<file path="config.mk">
export PLATFORM = asap7
export DESIGN_NAME = regfile_pair_idu
export DESIGN_NICKNAME = d
export VERILOG_FILES = /design/src/rtl/regfile_pair_idu.sv
export SDC_FILE = /design/constraint.sdc
export NUM_CORES = 1
export LEC_CHECK = 0
export ABC_AREA = 1
export BUFFER_PORTS_ARGS = -buffer_cell BUFx4_ASAP7_75t_R
export CORE_MARGIN = 1
export CORE_UTILIZATION = 40
export CORNER = TC
export DETAILED_ROUTE_END_ITERATION = 8
export PLACE_DENSITY = 0.63
export SLEW_MARGIN = 10
export SYNTH_ARGS = -nofsm -noshare
export SYNTH_HDL_FRONTEND = slang
export SYNTH_SLANG_ARGS = --single-unit
</file>
<file path="constraint.sdc">
# times in ps, capacitances in fF
create_clock -name CLK -period 800 [get_ports CLK]
set_clock_uncertainty 20 [all_clocks]
set_input_delay 120 -clock CLK [delete_from_list [all_inputs] [get_ports CLK]]
set_output_delay 120 -clock CLK [all_outputs]
set_load 3 [all_outputs]
</file>
<file path="src/rtl/regfile_pair_idu.sv">
// Uniform bank of NPAIRS byte-addressable register pairs with a two-stage
// increment/decrement unit. The unit drives the address bus with the pre-op
// value and optionally writes the result back to its source pair.
module regfile_pair_idu #(
  parameter int              DW      = 8,
  parameter int              NPAIRS  = 4,
  parameter int              PAW     = 2,
  parameter int              BYPASS  = 1,
  parameter logic [2*DW-1:0] RST_VAL = '0
) (
  input  logic            CLK,
  input  logic            SYNC_RES,
  input  logic [PAW:0]    rd_a_sel,
  output logic [DW-1:0]   rd_a,
  input  logic [PAW:0]    rd_b_sel,
  output logic [DW-1:0]   rd_b,
  input  logic            wr8_en,
  input  logic [PAW:0]    wr8_sel,
  input  logic [DW-1:0]   wr8_d,
  input  logic            wr16_en,
  input  logic [PAW-1:0]  wr16_sel,
  input  logic [2*DW-1:0] wr16_d,
  input  logic            idu_req,
  input  logic [PAW-1:0]  idu_sel,
  input  logic [1:0]      idu_op,
  input  logic            idu_wb,
  output logic [2*DW-1:0] addr,
  output logic            addr_valid,
  output logic            idu_wrap
);

  localparam int AW    = 2 * DW;
  localparam int NSLOT = 1 << PAW;
  localparam logic [AW-1:0] ONE = AW'(1);

  // Pair storage and the single in-flight IDU stage (S1).
  logic [AW-1:0]  pair_reg [NPAIRS];
  logic [AW-1:0]  addr_reg;
  logic           addr_valid_reg;
  logic           idu_wrap_reg;
  logic           s1_valid_reg;
  logic           s1_wb_reg;
  logic [PAW-1:0] s1_sel_reg;
  logic [1:0]     s1_op_reg;

  // Merged next value per pair; also what bypassed reads observe.
  logic [AW-1:0]  pair_next [NPAIRS];
  // Padded views so out-of-range selects resolve to zero without range faults.
  logic [AW-1:0]  read_view [NSLOT];
  logic [AW-1:0]  src_view  [NSLOT];

  logic [AW-1:0]  s1_res;
  logic           s1_wb_act;
  logic [AW-1:0]  src;
  logic           wrap_next;

  // S1 result: addr_reg still holds the source value captured at the request.
  always_comb begin
    s1_res = addr_reg;
    case (s1_op_reg)
      2'b01:   s1_res = addr_reg + ONE;
      2'b10:   s1_res = addr_reg - ONE;
      default: s1_res = addr_reg;
    endcase
  end

  // A writeback only counts when it targets a real pair and reset is not active.
  assign s1_wb_act = s1_valid_reg && s1_wb_reg && !SYNC_RES && (int'(s1_sel_reg) < NPAIRS);

  // Per-byte merge: wr16 beats the IDU writeback, which beats wr8.
  always_comb begin
    for (int i = 0; i < NPAIRS; i++) begin
      logic hit16, hit_idu, hit8_hi, hit8_lo;
      hit16   = wr16_en && !SYNC_RES && (wr16_sel == PAW'(i));
      hit_idu = s1_wb_act && (s1_sel_reg == PAW'(i));
      hit8_hi = wr8_en && !SYNC_RES && (wr8_sel[PAW:1] == PAW'(i)) && wr8_sel[0];
      hit8_lo = wr8_en && !SYNC_RES && (wr8_sel[PAW:1] == PAW'(i)) && !wr8_sel[0];
      pair_next[i] = pair_reg[i];
      if (hit16)
        pair_next[i] = wr16_d;
      else if (hit_idu)
        pair_next[i] = s1_res;
      else begin
        if (hit8_hi) pair_next[i][AW-1:DW] = wr8_d;
        if (hit8_lo) pair_next[i][DW-1:0]  = wr8_d;
      end
    end
  end

  genvar gi;
  generate
    for (gi = 0; gi < NSLOT; gi++) begin : g_view
      if (gi < NPAIRS) begin : g_real
        if (BYPASS != 0) begin : g_fwd
          assign read_view[gi] = pair_next[gi];
        end else begin : g_store
          assign read_view[gi] = pair_reg[gi];
        end
        assign src_view[gi] = pair_reg[gi];
      end else begin : g_pad
        assign read_view[gi] = '0;
        assign src_view[gi]  = '0;
      end
    end
  endgenerate

  assign rd_a = rd_a_sel[0] ? read_view[rd_a_sel[PAW:1]][AW-1:DW] : read_view[rd_a_sel[PAW:1]][DW-1:0];
  assign rd_b = rd_b_sel[0] ? read_view[rd_b_sel[PAW:1]][AW-1:DW] : read_view[rd_b_sel[PAW:1]][DW-1:0];

  // S0 source: forward the S1 result for back-to-back ops on the same pair.
  always_comb begin
    src = src_view[idu_sel];
    if (s1_wb_act && (s1_sel_reg == idu_sel))
      src = s1_res;
    wrap_next = ((idu_op == 2'b01) && (src == '1)) || ((idu_op == 2'b10) && (src == '0));
  end

  // Pair storage update; reset overrides every write source.
  always_ff @(posedge CLK) begin
    for (int i = 0; i < NPAIRS; i++) begin
      if (SYNC_RES) pair_reg[i] <= RST_VAL;
      else          pair_reg[i] <= pair_next[i];
    end
  end

  // IDU pipeline: capture source on request, otherwise hold addr and go idle.
  always_ff @(posedge CLK) begin
    if (SYNC_RES) begin
      addr_reg       <= '0;
      addr_valid_reg <= 1'b0;
      idu_wrap_reg   <= 1'b0;
      s1_valid_reg   <= 1'b0;
      s1_wb_reg      <= 1'b0;
      s1_sel_reg     <= '0;
      s1_op_reg      <= 2'b00;
    end else if (idu_req) begin
      addr_reg       <= src;
      addr_valid_reg <= 1'b1;
      idu_wrap_reg   <= wrap_next;
      s1_valid_reg   <= 1'b1;
      s1_wb_reg      <= idu_wb && (idu_op != 2'b11);
      s1_sel_reg     <= idu_sel;
      s1_op_reg      <= idu_op;
    end else begin
      addr_valid_reg <= 1'b0;
      idu_wrap_reg   <= 1'b0;
      s1_valid_reg   <= 1'b0;
      s1_wb_reg      <= 1'b0;
    end
  end

  assign addr       = addr_reg;
  assign addr_valid = addr_valid_reg;
  assign idu_wrap   = idu_wrap_reg;

endmodule

</file>
==> results of run 1 <==
-- worst paths after layout --
path	to	slack (ps)	cells after the start
hold reg to reg	addr[14]	77	3
setup / recovery	rd_a[2]	33	16
setup reg to reg	idu_wrap	253	15
hold / removal	s1_op_reg[1]	61	2
-- cells in the final DEF (no fill, tap or decap), drive strengths merged, types with 10 or more instances in the layout --
cell and count:
OAI21 124, AND3 28, OA21 104, INV 97, BUF 109, AND2 63
NOR2 128, AO21 169, NAND3 20, XOR2 33, OAI22 10, NAND2 158
DFFHQN 87, AOI21 171
-- cell type report --
type	instances	area (um^2)	area share
Clock buffer	16	2.143	0.01397
Inverter	97	4.403	0.02870
Multi-Input combinational cell	1041	108.1	0.7044
Sequential cell	87	25.38	0.1655
Tap cell	140	4.082	0.02661
Timing Repair Buffer	93	9.331	0.06082
-- metrics by stage --
| stage | setup slack (ps) | area [um^2] | instances | total power, mW | util |
|---|---|---|---|---|---|
| after global placement | 115.9 | 151.3 | 1458 | 0.3167 | 0.4210 |
| after global routing | 6.576 | 153.4 | 1474 | 0.4206 | 0.4270 |
| after detailed placement | 107.4 | 151.3 | 1458 | 0.3171 | 0.4210 |
| final | 33.20 | 153.4 | 1474 | 0.4097 | 0.4270 |
| after CTS | 26.85 | 153.4 | 1474 | 0.4082 | 0.4270 |
| after floorplan | 217.9 | 145.6 | 1321 | 0.2870 | - |
-- power by group through the flow --
| stage | Sequential (mW) | Clock, mW | Combinational [mW] |
|---|---|---|---|
| finish | 0.142 | 0.0972 | 0.170 |
| global route | 0.142 | 0.100 | 0.178 |
| CTS | 0.142 | 0.0961 | 0.170 |
| detailed placement | 0.147 | 0 | 0.170 |
| global placement | 0.147 | 0 | 0.169 |
| floorplan | 0.146 | 0 | 0.141 |
-- timing repair --
item	in CTS	in global routing
endpoints found under the hold margin	0	0
setup endpoints to repair	0	1
gates resized for setup	0	1
-- per-layer routing --
layer,GRT usage,up-vias,share of wire
M1,-,4471,-
M2,0.2761,6607,0.39
M3,0.2313,802,0.49
M4,0.02328,79,0.10
M5,0.01869,0,0.019
M6,0,0,0
M7,0,-,0
-- worst register-to-register path: cells and delay by family (launching register included) --
family | cells | stage delay (ps)
AOI/OAI and AO/OA | 4 | 94
adders and majority gates | 1 | 59
buffers and inverters | 1 | 37
DFF | 1 | 103
and+or+nand+nor | 9 | 232
-- cells by family (layout without fill, tap and decap cells) --
logic type / after synthesis / in the layout
fa+ha+maj: 1 / 1
compound gates: 598 / 598
buf+inv: 193 / 206
flops: 87 / 87
xor+xnor: 33 / 33
simple gates: 409 / 409
==> reports/results.tsv, run 1 <==
stage	metric	value	unit
synth	Yosys reg bits	87	
synth	count leader, synth	AOI21x1	
global_routing	overall global routing resource usage	0.1138	
die	die width	21.08	um
synth	leading area contributor after synthesis	DFFHQNx1	
die	Die Y	21.08	um
cts	CTS clock-pin slew for the worst setup and hold paths	28	ps
synth	ys flop type	DFFHQNx1	
cts	Skew-Pair Late Insertion Delay	68	ps
route	1st-iter DRT viols	194	
min_path	min-delay worst type	primary input to flip-flop	
route	M2 WL	1630	um
cts	CTS tree	built	
power_and_ir_drop	PwrDens	2671	nW/um^2
cts	cts-stage hold buffer count	0	
route	Wirelength per Cell	2.809	um
finish	ANT cells	0	
cts	# Post-CTS Setup Buffers	0	
power_and_ir_drop	Sw Ratio	0.3844	
die	I/O Pins	79	
synth	post-synthesis simple-gate area fraction	0.2633	
route	vias per inst	8.113	
timing	Final TNS setup	0	ps
worst_setup_path	Startpoint Class	flip-flop	
global_routing	GRT overflow	0	
synth	largest cells by area after synthesis	DFFHQNx1 17%, AOI21x1 14%, AO21x1 10%	
power_and_ir_drop	clock power share	0.237	
cts	Clock Sink Count	87	
worst_setup_path	Worst Path Buf+Inv	2	
die	initial core utilization	0.4053	
synth	post-synthesis adder-cell area fraction	0.001402	
timing	RSZ-0062 raised after global routing	false	
global_routing	vias in the first global route	10646	
global_routing	first-pass GRT wire length	6181	um
timing	Slew Limit Fails	0	
synth	main combinational cell family by area after synthesis	compound AO/OA/AOI/OAI gates	
run	max-cap check violation count	0	
timing	worst-margin pin slew	206.6	ps
finish	# nets final	1375	
route	post-route ant nets	0	
cts	Max clock buf depth	2	
timing	crit share post-route	0.9585	
cts	H-tree Lvls	3	
finish	area delta synth->final	5.368	%
place	Final Wtd Congestion	0.5861	
finish	share of post-route cells with drive strength above 1	0.2526	
worst_setup_path	WP data required	660	ps
worst_setup_path	crit path capture type	output pin	
power_and_ir_drop	Int Pwr	0.2521	mW
route	via count	11959	
power_and_ir_drop	Comb power frac	0.416	
die	Die ar.	444.3	um^2
timing	slew margin rel.	0.3544	
worst_setup_path	critical path's slowest cell	DFFHQNx1	
worst_setup_path	crit-path cells	NOR2x2 > FAx1 > INVx1 > NAND3x1 > NOR2x1 > NAND2x2 > NAND2x2 > AOI21x1 > NOR2x1 > OAI21x1 > AOI21x1 > OAI21x1 > AOI21x1 > NOR2x1 > OAI21x1 > BUFx4	
synth	Synth Instances	1321	
power_and_ir_drop	Worst IR Drop VDD	0.6767	mV
worst_setup_path	crit path DAT	627	ps
timing	# setup viols final	0	
power_and_ir_drop	Reg power frac	0.347	
worst_setup_path	critical path peak fanout	10	
global_routing	pin count of the biggest net entering global routing	52	
synth	top-area cell type share of the netlist area	0.1742	
worst_setup_path	worst setup path startpoint	s1_op_reg[1]	
finish	Fillers	1893	
timing	fmax	1.304	GHz
synth	syn_nets	1367	
synth	Cell variety after synth	36	
timing	Tmin final	766.8	ps
worst_setup_path	worst r2r src	s1_op_reg[1]	
place	placed wire-length estimate	3117	um
timing	Hold Vio Cnt, Final	0	
cts	root buffer cell	BUFx4	
synth	Post-Syn Area	145.6	um^2
route	routed wire length	4140	um
worst_setup_path	critical path class	flip-flop to output pin	
synth	synthesized area per cell	0.1102	um^2
min_path	min-delay src	idu_op[1]	
synth	most instantiated cells after synthesis	171 x AOI21x1, 166 x AO21x1, 153 x NAND2x1	
synth	Async SR Flop Fraction	0	
timing	Min Hold Slack	61.31	ps
route	number of remaining DRC errors	0	
synth	Seq/Total Area, Yosys	0.1742	
die	core footprint	359.3	um^2
route	M4 routed wirelength	420	um
synth	complex-gate fraction of the synthesized area	0.4410	
synth	XOR/XNOR Fraction of Synth Area	0.03655	
cts	CTS buffer count	9	
place	PortBufs	78	
finish	number of flip-flops in the largest register	64	
power_and_ir_drop	Psw	0.1575	mW
route	M3 wire len	2009	um
route	drt pass-1 iters	4	
worst_setup_path	crit-path max cell delay	103	ps
die	std cell rows	70	
status	status	finished, final reports clean	
synth	yosys warns	1	
power_and_ir_drop	Leakage	139.5	nW
worst_setup_path	delay-heaviest family, CP	simple AND/OR/NAND/NOR gates	
Note: power is estimated with default switching activity, not from simulation.
==> run 2, diff against run 1 <==
Settings changed: CORE_MARGIN 1 to 0.75, PLACE_DENSITY 0.63 to not set, PLACE_DENSITY_LB_ADDON set to 0.2.
==> reports/results.tsv, run 2 (synthesis results as in run 1) <==
stage	metric	value	unit
status	status	finished, final reports clean	
die	Die ar.	423.5	um^2
global_routing	overall global routing resource usage	0.1224	
worst_setup_path	WP data required	660	ps
route	Wirelength per Cell	2.971	um
global_routing	GRT overflow	0	
timing	worst-margin pin slew	218.6	ps
cts	Gates resized, CTS repair	0	
route	drt pass-1 iters	4	
finish	area delta synth->final	4.847	%
finish	ANT cells	0	
route	post-route ant nets	0	
cts	H-tree Lvls	3	
power_and_ir_drop	Worst IR Drop VDD	0.6760	mV
global_routing	vias in the first global route	10652	
worst_setup_path	critical path peak fanout	10	
route	routed wire length	4376	um
route	1st-iter DRT viols	163	
die	I/O Pins	79	
cts	CTS buffer count	9	
die	core footprint	360.3	um^2
timing	RSZ-0062 raised after global routing	false	
cts	Clock Sink Count	87	
cts	root buffer cell	BUFx4	
finish	# nets final	1375	
cts	CTS tree	built	
power_and_ir_drop	PwrDens	2559	nW/um^2
route	number of remaining DRC errors	0	
place	Final Wtd Congestion	0.5846	
cts	Skew-Pair Late Insertion Delay	68	ps
finish	number of flip-flops in the largest register	64	
global_routing	first-pass GRT wire length	6389	um
die	std cell rows	70	
finish	non-filler cells, final	1473	
die	Die Y	20.58	um
worst_setup_path	Startpoint Class	flip-flop	
worst_setup_path	crit path capture type	output pin	
die	initial core utilization	0.4041	
finish	most frequent cells in the layout	171 x AOI21x1, 166 x AO21x1, 153 x NAND2x1	
cts	Max clock buf depth	2	
timing	Hold Vio Cnt, Final	0	
route	via count	12203	
route	M3 wire len	2155	um
timing	Slew Limit Fails	0	
min_path	min-delay worst type	primary input to flip-flop	
timing	# setup viols final	0	
timing	Tmin final	766.6	ps
run	max-cap check violation count	0	
timing	slew margin rel.	0.3170	
worst_setup_path	critical path class	flip-flop to output pin	
finish	most common cell after layout, fill and taps aside	AOI21x1	
timing	fmax	1.305	GHz
power_and_ir_drop	Leakage	138.1	nW
route	Max Used Layer	M5	
route	M4 routed wirelength	423	um
place	# placed instances	1458	
global_routing	pin count of the biggest net entering global routing	52	
route	vias per inst	8.284	
finish	share of post-route cells with drive strength above 1	0.2521	
worst_setup_path	crit path DAT	627	ps
cts	CTS clock-pin slew for the worst setup and hold paths	29	ps
cts	# Post-CTS Setup Buffers	0	
place	placed wire-length estimate	3143	um
die	die width	20.58	um
cts	cts-stage hold buffer count	0	
timing	Final TNS setup	0	ps
place	PortBufs	78	
timing	crit share post-route	0.9582	
route	M2 WL	1743	um
==> run 2: cell count changes in the layout (fill, tap and decap cells not counted) <==
cell | before | now
BUFx10 | 2 | 0
BUFx3 | 14 | 15
BUFx24 | 1 | 0
BUFx6f | 1 | 0
BUFx2 | 2 | 1
INVx3 | 0 | 3
==> run 2: area by class of cell <==
class                      instances  area [um^2]
sequential                        87        25.38
clock buffer                      12        1.225
fill                            1946        207.6
timing repair buffer              93        9.273
clock inverter                     3       0.2187
inverter                          97        4.403
multi-input combinational       1041        108.1
tap                              140        4.082
==> run 2: path summary, 6_finish.rpt <==
| path | from | endpoint | slack, ps | depth (start not counted) |
|---|---|---|---|---|
| max | s1_op_reg[1] | rd_a[2] | 33 | 16 |
| min | idu_op[1] | s1_op_reg[1] | 61 | 2 |
| max reg2reg | s1_op_reg[1] | idu_wrap | 254 | 15 |
| min reg2reg | addr[10] | addr[10] | 76 | 2 |
==> run 2: power by group <==
part / total (mW) / internal (mW) / switching (mW) / leakage [nW]
logic: 0.172 / 0.0659 / 0.106 / 117
clock network: 0.0770 / 0.0277 / 0.0493 / 1.65
registers: 0.142 / 0.136 / 0.00580 / 19.4
total: 0.391 / 0.230 / 0.161 / 138
==> run 2: critical path, cell delays in order (launching register included) <==
cell and delay (ps):
DFFHQNx1 103, NOR2x2 53, FAx1 57, INVx1 36, NAND3x1 37, NOR2x1 24
NAND2x2 23, NAND2x2 17, AOI21x1 19, NOR2x1 15, OAI21x1 39, AOI21x1 26
OAI21x1 20, AOI21x1 18, NOR2x1 21, OAI21x1 11, BUFx4 33
==> run 2: layer usage <==
layer / global-route usage / up-vias
M1: - / 4470
M2: 0.2988 / 6814
M3: 0.2529 / 849
M4: 0.02203 / 70
M5: 0.01582 / 0
M6: 0 / 0
M7: 0 / -
==> run 2: through the flow <==
stage	util	power (mW)	hold WS, ps	setup WS (ps)	cell area (um^2)
finish	0.4237	0.3906	60.56	33.43	152.7
CTS	0.4237	0.3893	59.14	23.80	152.6
global route	0.4237	0.4017	57.88	9.099	152.7
detailed placement	0.4197	0.3181	76.65	104.6	151.2
floorplan	-	0.2870	67.21	217.9	145.6
global placement	0.4197	0.3178	76.06	111.6	151.2
